$ cat src/rtl/branch_redirect_if.sv
// Execute-to-fetch redirect bundle: resolved branch inputs, PC-override outputs and branch statistics.
interface branch_redirect_if #(
   parameter int instSize = 24
) ();
   logic                  brValid;
   logic                  brTaken;
   logic [instSize+7:0]   brTarget;
   logic                  stall;
   logic                  pcWrEn;
   logic [instSize+7:0]   newPc;
   logic                  flush;
   logic                  busy;
   logic [15:0]           branchCount;
   logic [15:0]           takenCount;

   modport master (
      output brValid, brTaken, brTarget, stall,
      input  pcWrEn, newPc, flush, busy, branchCount, takenCount
   );

   modport slave (
      input  brValid, brTaken, brTarget, stall,
      output pcWrEn, newPc, flush, busy, branchCount, takenCount
   );
endinterface

$ cat src/rtl/branch_redirect.sv
// Control-flow redirect unit: turns a taken branch into a one-cycle PC override for fetch,
// then squashes younger instructions for squashDepth cycles in total; keeps saturating stats.
module branch_redirect #(
   parameter int instSize    = 24,
   parameter int squashDepth = 2
) (
   input logic             clk,
   input logic             reset,
   branch_redirect_if.slave br
);
   localparam int pcw = instSize + 8;
   localparam logic [3:0] squash_init = 4'(squashDepth - 2);

   typedef enum logic [1:0] {
      IDLE   = 2'd0,
      ISSUE  = 2'd1,
      HOLD   = 2'd2,
      SQUASH = 2'd3
   } state_t;

   state_t            state_r;
   logic [3:0]        squash_cnt_r;
   logic [pcw-1:0]    new_pc_r;
   logic              pc_wr_en_r;
   logic              flush_r;
   logic              busy_r;
   logic [15:0]       branch_count_r;
   logic [15:0]       taken_count_r;

   function automatic logic [15:0] sat_inc(input logic [15:0] v);
      return (v == 16'hFFFF) ? v : v + 16'd1;
   endfunction

   // Redirect sequencer; outputs are set on the transition into each state so they stay registered.
   always_ff @(posedge clk or negedge reset) begin
      if (!reset) begin
         state_r        <= IDLE;
         squash_cnt_r   <= 4'd0;
         new_pc_r       <= '0;
         pc_wr_en_r     <= 1'b0;
         flush_r        <= 1'b0;
         busy_r         <= 1'b0;
         branch_count_r <= 16'd0;
         taken_count_r  <= 16'd0;
      end else begin
         case (state_r)
            IDLE: begin
               if (br.brValid && !br.stall) begin
                  branch_count_r <= sat_inc(branch_count_r);
                  if (br.brTaken) begin
                     taken_count_r <= sat_inc(taken_count_r);
                     new_pc_r      <= br.brTarget;
                     squash_cnt_r  <= squash_init;
                     state_r       <= ISSUE;
                     pc_wr_en_r    <= 1'b1;
                     flush_r       <= 1'b1;
                     busy_r        <= 1'b1;
                  end else begin
                     state_r <= IDLE;
                  end
               end else begin
                  state_r <= IDLE;
               end
            end
            ISSUE: begin
               state_r    <= HOLD;
               pc_wr_en_r <= 1'b0;
            end
            // Fetch samples newPc during HOLD, so new_pc_r is left untouched here.
            HOLD: begin
               if (squash_cnt_r != 4'd0) begin
                  state_r <= SQUASH;
               end else begin
                  state_r <= IDLE;
                  flush_r <= 1'b0;
                  busy_r  <= 1'b0;
               end
            end
            SQUASH: begin
               if (squash_cnt_r <= 4'd1) begin
                  squash_cnt_r <= 4'd0;
                  state_r      <= IDLE;
                  flush_r      <= 1'b0;
                  busy_r       <= 1'b0;
               end else begin
                  squash_cnt_r <= squash_cnt_r - 4'd1;
               end
            end
            default: begin
               state_r      <= IDLE;
               squash_cnt_r <= 4'd0;
               pc_wr_en_r   <= 1'b0;
               flush_r      <= 1'b0;
               busy_r       <= 1'b0;
            end
         endcase
      end
   end

   assign br.pcWrEn      = pc_wr_en_r;
   assign br.newPc       = new_pc_r;
   assign br.flush       = flush_r;
   assign br.busy        = busy_r;
   assign br.branchCount = branch_count_r;
   assign br.takenCount  = taken_count_r;
endmodule

$ cat src/flat_wrapper.sv
// flat-port wrapper written by rule: the top's interface ports become plain ports
module branch_redirect_flat 
#(
   parameter int instSize    = 24,
   parameter int squashDepth = 2
)
  (clk, reset, br_brValid, br_brTaken, br_brTarget, br_stall, br_pcWrEn, br_newPc, br_flush, br_busy, br_branchCount, br_takenCount);
  branch_redirect_if #(.instSize(instSize)) br_i ();
  input logic clk;
  input logic reset;
  input wire logic [$bits(br_i.brValid)-1:0] br_brValid;
  input wire logic [$bits(br_i.brTaken)-1:0] br_brTaken;
  input wire logic [$bits(br_i.brTarget)-1:0] br_brTarget;
  input wire logic [$bits(br_i.stall)-1:0] br_stall;
  output wire logic [$bits(br_i.pcWrEn)-1:0] br_pcWrEn;
  output wire logic [$bits(br_i.newPc)-1:0] br_newPc;
  output wire logic [$bits(br_i.flush)-1:0] br_flush;
  output wire logic [$bits(br_i.busy)-1:0] br_busy;
  output wire logic [$bits(br_i.branchCount)-1:0] br_branchCount;
  output wire logic [$bits(br_i.takenCount)-1:0] br_takenCount;
  assign br_i.brValid = br_brValid;
  assign br_i.brTaken = br_brTaken;
  assign br_i.brTarget = br_brTarget;
  assign br_i.stall = br_stall;
  assign br_pcWrEn = br_i.pcWrEn;
  assign br_newPc = br_i.newPc;
  assign br_flush = br_i.flush;
  assign br_busy = br_i.busy;
  assign br_branchCount = br_i.branchCount;
  assign br_takenCount = br_i.takenCount;
  branch_redirect #(.instSize(instSize), .squashDepth(squashDepth)) u_core (.clk(clk), .reset(reset), .br(br_i));
endmodule
$ cat config.mk
export PLATFORM = ihp-sg13g2
export DESIGN_NAME = branch_redirect_flat
export DESIGN_NICKNAME = d
export VERILOG_FILES = /design/src/rtl/branch_redirect_if.sv /design/src/rtl/branch_redirect.sv /design/src/flat_wrapper.sv
export SDC_FILE = /design/constraint.sdc
export NUM_CORES = 1
export LEC_CHECK = 0
export BUFFER_PORTS_ARGS = -buffer_cell sg13g2_buf_2
export CAP_MARGIN = 40
export CORE_MARGIN = 35
export CORE_UTILIZATION = 57
export CTS_BUF_LIST = sg13g2_buf_4
export DETAILED_ROUTE_END_ITERATION = 12
export PLACE_DENSITY = 0.89
export SLEW_MARGIN = 0
export SYNTH_ARGS = -nofsm -noshare
export SYNTH_HDL_FRONTEND = slang
export SYNTH_SLANG_ARGS = --single-unit
$ cat constraint.sdc
create_clock -name clk -period 1.8 [get_ports clk]
set_input_delay 0.27 -clock clk [delete_from_list [all_inputs] [get_ports clk]]
set_output_delay 0.27 -clock clk [all_outputs]
set_load 0.05 [all_outputs]
==> results by group, run 1 <==
Min path
  • Hold Path Class: input port to async pin

Logic synthesis
  • Cells after Synth: 256
  • Syn_area_per_cell: 22.2 sq um
  • Synth top area cells: dfrbpq_1 62%, mux2_1 12%, xnor2_1 3.3%, nand4_1 1.9%, a21oi_1 1.9%
  • Mapped Nets: 293
  • Synth Register Bits: 72
  • Mapped Area: 0.00568 sq mm
  • Yosys warning total: 1
  • Number of unique standard cell types used by synthesis: 25
  • Dominant cell type by area after synthesis: dfrbpq_1
  • Synth top area share: 62.1%
  • Register area share after synthesis: 62.1%

Critical path
  • Worst Setup End Kind: flip-flop
  • Crit path max-delay cell type: or4_1
  • Crit Path Max Fanout: 7
  • CP arrival: 1.54 ns
  • Critical setup path kind: flip-flop to flip-flop
  • CP Launch Type: flip-flop
  • Crit-path max cell delay: 0.29 ns
  • Worst path cell trace: or2_1 > buf_1 > or4_1 > nor4_1 > mux2_1
  • Critical Path RT: 1.97 ns

Power and ir drop
  • Leak: 0.194 uW
  • Power per standard cell area: 773 mW/mm^2
  • Design Power: 5410 uW
  • Peak VDD IR: 4.69 mV

Finish
  • Nets@finish: 429
  • Area Growth Syn to Fin: 23.2%
  • Share of cells above drive strength 1: 31.7%
  • Diode count: 0
  • Commonest non-fill, non-tap cell in the layout: buf_2
  • Most frequent cells in the layout: 107 x buf_2, 72 x dfrbpq_1, 39 x mux2_1

STA
  • Slew headroom: 86.5%
  • Slack of the critical path: 0.431 ns
  • RSZ-0062 raised after global routing: false
  • Min Tclk post-route: 1.37 ns
  • Fin crit share: 76.0%
  • Max-fanout violation count: 1
  • Fin Setup TNS: 0 ns
  • Final Hold Viols: 0
  • Fmax achieved: 0.731 GHz
  • Final setup fails: 0
  • Clk_skew: 0.00325 ns
  • Transition time at the pin with the least slew margin: 0.337 ns
  • Slew Limit Fails: 0

Floorplanning
  • Initial core utilization: 60.5%
  • N_taps: 0
  • Width of the die: 170 microns
  • Core area: 0.00939 sq mm
  • Ports: 104
  • Total Die Area: 0.0288 sq mm
  • Num rows: 25
  • Die Span Y: 170 microns

Detailed routing
  • Vias: 2339
  • WL Metal3: 4.86 mm
  • TritonRoute pass-1 iters: 4
  • Wl on Metal2: 7.95 mm
  • Drt drc: 0
  • Routed wl Metal4: 169 microns
  • Drt total wl: 13.0 mm
  • Avg WL per Cell: 32.6 microns
  • DR iter-0 viols: 133
  • Vias per Instance: 5.88
  • ANT nets after route: 0

Global route
  • Global route overflow: 0
  • Initial antenna violation count: 0
  • Tot GR Track Use: 6.08%
  • First-pass GRT wire length: 19.0 mm
  • Vias in the first global route: 2422
  • Largest net degree at the start of global routing: 17

Run status
  • Failing checks: max-fanout violations
  • Status: complete, but fails checks

Clock tree
  • Worst skew pair latency: 0.28 ns
  • Setup repair bufs after CTS: 0
  • CTS root buffer: buf_4
  • Cts bufs inserted: 17
  • CTS tree: done
  • Resized Gates After CTS: 0
  • Clock net sink count: 72
  • H-tree depth: 4
  • CTS Buffer Depth: 2
  • Reg clk slew, reported paths: 0.04 ns
  • Hold Buf Count CTS: 0

Placement
  • DP Worst Slack: 0.241 ns
  • Port Buffers: 103
  • Post-DP HPWL: 10.9 mm
  • Gpl congestion: 0.541

Job
  • Max cap viols: 0
-- cells in the mapped netlist --
cell type / instances
dfrbpq_1: 72
mux2_1: 39
nand2_1: 13
xnor2_1: 13
a21oi_1: 12
nand4_1: 10
nand3_1: 9
nor2_1: 9
nor3_1: 9
and2_1: 8
inv_1: 8
or2_1: 8
nor4_1: 7
o21ai_1: 7
a21o_1: 6
nand2b_1: 6
buf_2: 4
and3_1: 3
buf_1: 3
xor2_1: 3
nor4_2: 2
or4_1: 2
and4_1: 1
buf_4: 1
nand3b_1: 1
-- worst max-delay path: cells and delay by family, from the launching register on --
kind	cells	cell delay (ns)
and+or+nand+nor	3	0.69
buffers and inverters	1	0.15
muxes	1	0.21
DFF	1	0.21
-- path summary, 6_finish.rpt --
path | start | endpoint | slack (ns) | cells past startpoint
worst min-delay path | reset | u_core.br.newPc[18] | 0.16 | 1
worst max register to register | u_core.state_r[1] | u_core.br.branchCount[14] | 0.43 | 5
worst min register to register | u_core.br.branchCount[10] | u_core.br.branchCount[10] | 0.29 | 1
max in group asynchronous | reset | u_core.br.branchCount[2] | 1.11 | 3
min in group clk | br_brTarget[26] | u_core.br.newPc[26] | 0.17 | 2
worst max-delay path | u_core.state_r[1] | u_core.br.branchCount[14] | 0.43 | 5
-- flip-flops by register name, indices dropped and copies added, names as in the netlist --
signal,cells
u_core.br.newPc,32
u_core.br.branchCount,16
u_core.br.takenCount,16
u_core.squash_cnt_r,4
u_core.state_r,2
u_core.br.busy,1
u_core.br.pcWrEn,1
-- final cells by class --
type,count,area [sq um]
timing repair buffer,125,1100
fill,406,2390
sequential,72,3530
clock inverter,8,43.5
clock buffer,17,247
multi-input combinational,168,2030
inverter,8,43.5
-- metrics by stage --
| stage | cell area (sq um) | instances | utilization, % | hold WS, ns |
|---|---|---|---|---|
| after CTS | 7000 | 398 | 74.5 | 0.149 |
| after detailed placement | 6710 | 373 | 71.4 | 0.283 |
| after global placement | 6710 | 373 | 71.4 | 0.280 |
| final | 7000 | 398 | 74.5 | 0.159 |
| after global routing | 7000 | 398 | 74.5 | 0.129 |
| after floorplan | 5680 | 256 | - | 0.277 |
-- report_power, final --
part	total (uW)	internal (uW)	switching [uW]
Clock	706	356	350
Combinational	1660	504	1160
Sequential	3040	2820	222
-- cell families after synthesis --
group	after synthesis	share of synthesized area [%]
xor gates and xnor gates	16	4.09
AOI/OAI and AO/OA	25	4.38
and+or+nand+nor	88	14.9
DFF	72	62.1
buffers and inverters	16	2.05
muxes	39	12.5
-- per-layer routing --
layer   part of all wire, %  GRT usage (%)  vias up
Metal1                    -              -     1248
Metal2                   61           16.6     1059
Metal3                   37           8.38       32
Metal4                  1.3          0.275        0
Metal5                    0              0        -
Note: power is estimated with default switching activity, not from simulation.
==> inputs of run 2 (changes only) <==
--- a/config.mk
+++ b/config.mk
@@ -8,10 +8,10 @@
 export BUFFER_PORTS_ARGS = -buffer_cell sg13g2_buf_2
 export CAP_MARGIN = 40
 export CORE_MARGIN = 35
-export CORE_UTILIZATION = 57
+export CORE_UTILIZATION = 48
 export CTS_BUF_LIST = sg13g2_buf_4
 export DETAILED_ROUTE_END_ITERATION = 12
-export PLACE_DENSITY = 0.89
+export PLACE_DENSITY = 0.8
 export SLEW_MARGIN = 0
 export SYNTH_ARGS = -nofsm -noshare
 export SYNTH_HDL_FRONTEND = slang
==> constraint.sdc (replaced) <==
create_clock -name clk -period 1.1 [get_ports clk]
set_input_delay 0.165 -clock clk [delete_from_list [all_inputs] [get_ports clk]]
set_output_delay 0.165 -clock clk [all_outputs]
set_load 0.05 [all_outputs]
==> run 2 against run 1 <==
Utilization is 8.7 points lower. Combinational power is 71% higher. Clock skew is 0.0076 ns higher. Largest cell class unchanged. Largest power group unchanged. Clock power rose by 74%. Routed wire length grew 1.2%. Sequential power grew 62%. Setup slack lost 0.42 ns. Hold slack lost 0.089 ns. The run still ends with max-fanout violations unresolved. Sequential share of layout area decreased by 3.1 points. First-iteration DRC count down 0.75%. Final area rose by 8.0%. Total power rose by 67%.
==> results by group, run 2 (same netlist as run 1, synthesis figures left out) <==
Run status
  • Status: complete, but fails checks
  • Failing checks: max-fanout violations

Finish
  • Nets@finish: 461
  • Max reg flops: 32
  • Most frequent cells in the layout: 110 x buf_2, 46 x dfrbpq_1, 39 x mux2_1
  • Commonest non-fill, non-tap cell in the layout: buf_2
  • Diode count: 0
  • Share of cells above drive strength 1: 40.5%
  • Area Growth Syn to Fin: 33.0%
  • Fillers: 567
  • Final core utilization: 65.8%

Detailed routing
  • Avg WL per Cell: 30.1 microns
  • DR iter-0 viols: 132
  • Drt total wl: 13.1 mm
  • ANT nets after route: 0
  • Vias: 2470
  • TritonRoute pass-1 iters: 4
  • Vias per Instance: 5.65
  • Drt drc: 0

STA
  • Final Hold Viols: 0
  • RSZ-0062 raised after global routing: true
  • Slew Limit Fails: 0
  • Min Tclk post-route: 1.09 ns
  • Max-fanout violation count: 1
  • Fin Setup TNS: 0 ns
  • Transition time at the pin with the least slew margin: 0.235 ns
  • Slack of the critical path: 0.0138 ns
  • Hold_ws: 0.0694 ns
  • Clk_skew: 0.0108 ns
  • Slew headroom: 90.6%
  • Fmax achieved: 0.921 GHz
  • Final setup fails: 0
  • Fin crit share: 98.7%

Critical path
  • RR Startpoint: u_core.br.branchCount[4]
  • CP Launch Type: flip-flop
  • Worst Setup End Kind: flip-flop
  • Critical Path RT: 1.26 ns
  • Reg2Reg Setup Slack: 0.01 ns
  • Crit path max-delay cell type: or4_1
  • Crit Path Max Fanout: 3
  • Worst path cell trace: nand3_1 > or4_1 > buf_1 > nor4_2 > xor2_1
  • Critical setup path kind: flip-flop to flip-flop
  • R2r endpoint: u_core.br.branchCount[10]
  • Reg2Reg Depth: 5
  • Crit-path max cell delay: 0.29 ns
  • CP arrival: 1.24 ns

Floorplanning
  • Width of the die: 179 microns
  • Num rows: 28
  • Total Die Area: 0.0320 sq mm
  • Die Span Y: 179 microns
  • N_taps: 0
  • Core area: 0.0115 sq mm
  • Initial core utilization: 49.4%
  • Ports: 104

Power and ir drop
  • Peak VDD IR: 12.1 mV
  • Combinational group share of total power: 31.5%
  • Power per standard cell area: 1190 mW/mm^2
  • P_int: 6140 uW
  • P_sw: 2870 uW
  • Leak: 0.292 uW
  • Net Sw Frac: 31.8%
  • Flop pwr share: 54.8%
  • Clk pwr share: 13.7%
  • Design Power: 9010 uW

Clock tree
  • Clock net sink count: 72
  • Reg clk slew, reported paths: 0.05 ns
  • CTS tree: done
  • Worst skew pair latency: 0.29 ns
  • H-tree depth: 4
  • Cts bufs inserted: 17
  • CTS Buffer Depth: 2
  • CTS root buffer: buf_4

Global route
  • Grt Metal4 use: 0%
  • GRT Max-Usage Layer: Metal2
  • Vias in the first global route: 2588
  • GRT Metal3 Usage: 8.23%
  • First-pass GRT wire length: 18.7 mm
  • Tot GR Track Use: 5.42%
  • Initial antenna violation count: 0
  • Metal2 Track Usage GR: 14.1%
  • Largest net degree at the start of global routing: 17
  • Global route overflow: 0

Min path
  • Hold Path Class: input port to flip-flop
  • Worst hold start: br_brTarget[26]
  • Hold Path Stages: 2
  • Hold EP: u_core.br.newPc[26]

Placement
  • DP Worst Slack: -0.0672 ns
  • Port Buffers: 103
  • Post-DP HPWL: 10.7 mm
  • Gpl congestion: 0.559

Job
  • Max cap viols: 0
## run 2: cell types whose count changed in the layout (fill, tap and decap cells not counted), moves of 3 or more
cell and change:
buf_1 +20, buf_2 +3, nor4_1 -5, inv_1 +7
nor3_1 -4, dfrbpq_1 -26, nor3_2 +4, dfrbpq_2 +26
nor4_2 +5, buf_8 +8
## run 2: how the worst max path moves through the flow
stage | start | endpoint | slack (ns) | cells past startpoint
after floorplan | u_core.br.takenCount[0] | u_core.br.takenCount[14] | -0.10 | 4
after global placement | br_stall | u_core.br.branchCount[8] | -0.02 | 6
after detailed placement | br_stall | u_core.br.takenCount[13] | -0.07 | 6
after CTS | u_core.state_r[0] | u_core.br.branchCount[8] | 0.004 | 5
after global routing | u_core.br.branchCount[4] | u_core.br.branchCount[10] | -0.07 | 5
final | u_core.br.branchCount[4] | u_core.br.branchCount[10] | 0.01 | 5
## run 2: power by group through the flow
stage / logic [uW] / clock network (uW) / registers [uW]
final: 2840 / 1230 / 4940
after global routing: 2990 / 1380 / 5000
after CTS: 2830 / 1270 / 4970
after detailed placement: 2810 / 0 / 5020
after global placement: 2770 / 0 / 4990
after floorplan: 517 / 0 / 6260
## run 2: final cells by class
| class | instances | area, sq um | share of cell area (%) |
|---|---|---|---|
| clock buffer | 17 | 247 | 3.27 |
| inverter | 8 | 43.5 | 0.577 |
| multi-input combinational | 168 | 2130 | 28.2 |
| clock inverter | 15 | 81.6 | 1.08 |
| timing repair buffer | 157 | 1480 | 19.6 |
| sequential | 72 | 3570 | 47.3 |
## run 2: critical path, delay by kind of cell (launching register included)
kind                   cells  cell delay [ns]
AND/OR/NAND/NOR            3             0.54
buffers and inverters      1             0.10
flip-flops                 1             0.20
XOR/XNOR                   1             0.12
## run 2: layer usage
metal   part of all wire, %  wire, microns
Metal5                    0              0
Metal4                  1.0            133
Metal2                   58           7630
Metal3                   41           5370
## run 2: timing repair
item,4_1_cts,5_1_grt
pin swaps,3,14
resized for setup,2,9
hold buffers,0,0
setup endpoints to repair,8,21
setup buffers,1,8
## run 2: metrics by stage
step | cells | cell area [sq um]
global route | 437 | 7550
global placement | 396 | 7080
finish | 437 | 7550
floorplan | 256 | 5790
CTS | 429 | 7420
detailed placement | 396 | 7080
==> inputs of run 3 (changes only) <==
--- a/config.mk
+++ b/config.mk
@@ -11,7 +11,7 @@
 export CORE_UTILIZATION = 48
 export CTS_BUF_LIST = sg13g2_buf_4
 export DETAILED_ROUTE_END_ITERATION = 12
-export PLACE_DENSITY = 0.8
+export PLACE_DENSITY = 0.77
 export SLEW_MARGIN = 0
 export SYNTH_ARGS = -nofsm -noshare
 export SYNTH_HDL_FRONTEND = slang
==> run 3 against run 2 <==
The flow still finishes with violations (max-fanout violations). First-iteration DRC count fell by 30%. Largest power group unchanged. Global-route usage decreased by 0.19 points. Setup slack gained 0.022 ns. Utilization is 1.0 points lower. Combinational power fell by 2%. Sequential cell count unchanged. Cell count is 0.92% lower. Critical path type unchanged. Hold slack worse by 0.0022 ns.
==> results by group, run 3 (same netlist as run 1, synthesis figures left out) <==
Detailed routing
  • ANT nets after route: 0
  • Vias: 2390
  • Drt drc: 0
  • TritonRoute pass-1 iters: 4
  • DR iter-0 viols: 92
  • Drt total wl: 12.8 mm
  • Avg WL per Cell: 29.5 microns
  • Vias per Instance: 5.52

STA
  • Min Tclk post-route: 1.06 ns
  • Max-fanout violation count: 1
  • Slew headroom: 90.0%
  • Fin crit share: 96.7%
  • Fmax achieved: 0.940 GHz
  • Slew Limit Fails: 0
  • RSZ-0062 raised after global routing: true
  • Final setup fails: 0
  • Final Hold Viols: 0
  • Transition time at the pin with the least slew margin: 0.250 ns
  • Clk_skew: 0.00997 ns

Power and ir drop
  • Leak: 0.303 uW
  • Peak VDD IR: 12.0 mV
  • Design Power: 8990 uW
  • Power per standard cell area: 1210 mW/mm^2

Critical path
  • Worst path cell trace: nand3_1 > nor4_2 > buf_4 > buf_1 > nand4_1 > xnor2_1
  • Critical Path RT: 1.27 ns
  • RR Startpoint: u_core.br.takenCount[4]
  • Critical setup path kind: flip-flop to flip-flop
  • Crit-path max cell delay: 0.20 ns
  • Worst Path Buf+Inv: 2
  • Crit Path Max Fanout: 8
  • Crit path max-delay cell type: dfrbpq_2
  • Reg2Reg Setup Slack: 0.04 ns
  • CP Launch Type: flip-flop
  • Worst Setup End Kind: flip-flop
  • CP delay by family, top: simple AND/OR/NAND/NOR gates
  • CP arrival: 1.23 ns
  • CP Launch Point: u_core.br.takenCount[4]

Global route
  • Global route overflow: 0
  • Initial antenna violation count: 0
  • First-pass GRT wire length: 18.0 mm
  • Tot GR Track Use: 5.23%
  • Largest net degree at the start of global routing: 17
  • Vias in the first global route: 2479

Floorplanning
  • Num rows: 28
  • Core area: 0.0115 sq mm
  • Ports: 104
  • Width of the die: 179 microns
  • N_taps: 0
  • Die Span Y: 179 microns
  • Total Die Area: 0.0320 sq mm
  • Initial core utilization: 49.4%

Finish
  • Nets@finish: 457
  • Area Growth Syn to Fin: 31.0%
  • Diode count: 0
  • Commonest non-fill, non-tap cell in the layout: buf_2
  • Fillers: 551
  • Most frequent cells in the layout: 115 x buf_2, 46 x dfrbpq_1, 39 x mux2_1
  • Share of cells above drive strength 1: 40.4%
  • Final Non-Filler Cells: 433
  • Fin area: 0.00744 sq mm
  • Max reg flops: 32

Clock tree
  • CTS Buffer Depth: 2
  • Clock net sink count: 72
  • H-tree depth: 4
  • Hold Buf Count CTS: 0
  • CTS root buffer: buf_4
  • Cts bufs inserted: 17
  • CTS tree: done
  • Reg clk slew, reported paths: 0.05 ns
  • Worst skew pair latency: 0.29 ns

Min path
  • Worst hold start: br_brTarget[7]
  • Hold Path Class: input port to flip-flop

Placement
  • Gpl congestion: 0.551
  • Cell area after placement: 0.00702 sq mm
  • Placed cell count: 391
  • Port Buffers: 103
  • Post-DP HPWL: 10.4 mm

Run status
  • Failing checks: max-fanout violations
  • Status: complete, but fails checks

Job
  • Max cap viols: 0
-- run 3: changes by cell type in the layout (fill, tap and decap cells not counted), moves of 2 or more --
cell	change
nor3_1	+2
buf_1	-6
buf_8	-5
buf_4	+2
buf_2	+5
nor3_2	-2
-- run 3: path summary, 6_finish.rpt --
kind | endpoint | cells after the start
min in group asynchronous | u_core.br.newPc[17] | 1
max in group asynchronous | u_core.br.newPc[11] | 3
worst min register to register | u_core.br.branchCount[10] | 1
worst min-delay path | u_core.br.newPc[7] | 2
worst max register to register | u_core.br.takenCount[13] | 6
worst max-delay path | u_core.br.takenCount[13] | 6
-- run 3: cell type report --
type | instances | area [sq um] | area share [%]
inverter | 8 | 43.5 | 0.586
clock inverter | 15 | 81.6 | 1.10
timing repair buffer | 153 | 1390 | 18.7
multi-input combinational | 168 | 2100 | 28.3
clock buffer | 17 | 247 | 3.32
sequential | 72 | 3570 | 48.1
-- run 3: repair_timing --
| action | 4_1_cts | 5_1_grt |
|---|---|---|
| pin swaps | 3 | 6 |
| setup buffers | 1 | 9 |
| setup endpoints to repair | 4 | 30 |
| cloned | 0 | 0 |
| resized for setup | 1 | 7 |
-- run 3: metrics by stage --
step | setup TNS, ns | hold slack, ns | setup slack (ns) | utilization, %
floorplan | -0.479 | 0.262 | -0.104 | -
global placement | -0.960 | 0.270 | -0.0484 | 61.1
detailed placement | -1.67 | 0.273 | -0.0741 | 61.1
finish | 0 | 0.0672 | 0.0358 | 64.8
CTS | 0 | 0.0525 | 0.0119 | 64.0
global route | -0.150 | 0.0311 | -0.0282 | 64.8
-- run 3: per-layer routing --
metal	vias to the layer above	track usage, %	routed length, microns	part of all wire [%]
Metal5	-	0	0	0
Metal3	14	7.52	4940	39
Metal2	1069	14.1	7770	61
Metal4	0	0	68	0.53
Metal1	1307	-	-	-
-- run 3: power by group --
group / total (uW) / internal (uW) / switching (uW)
Clock: 1250 / 604 / 645
Sequential: 4960 / 4640 / 312
Combinational: 2790 / 878 / 1910
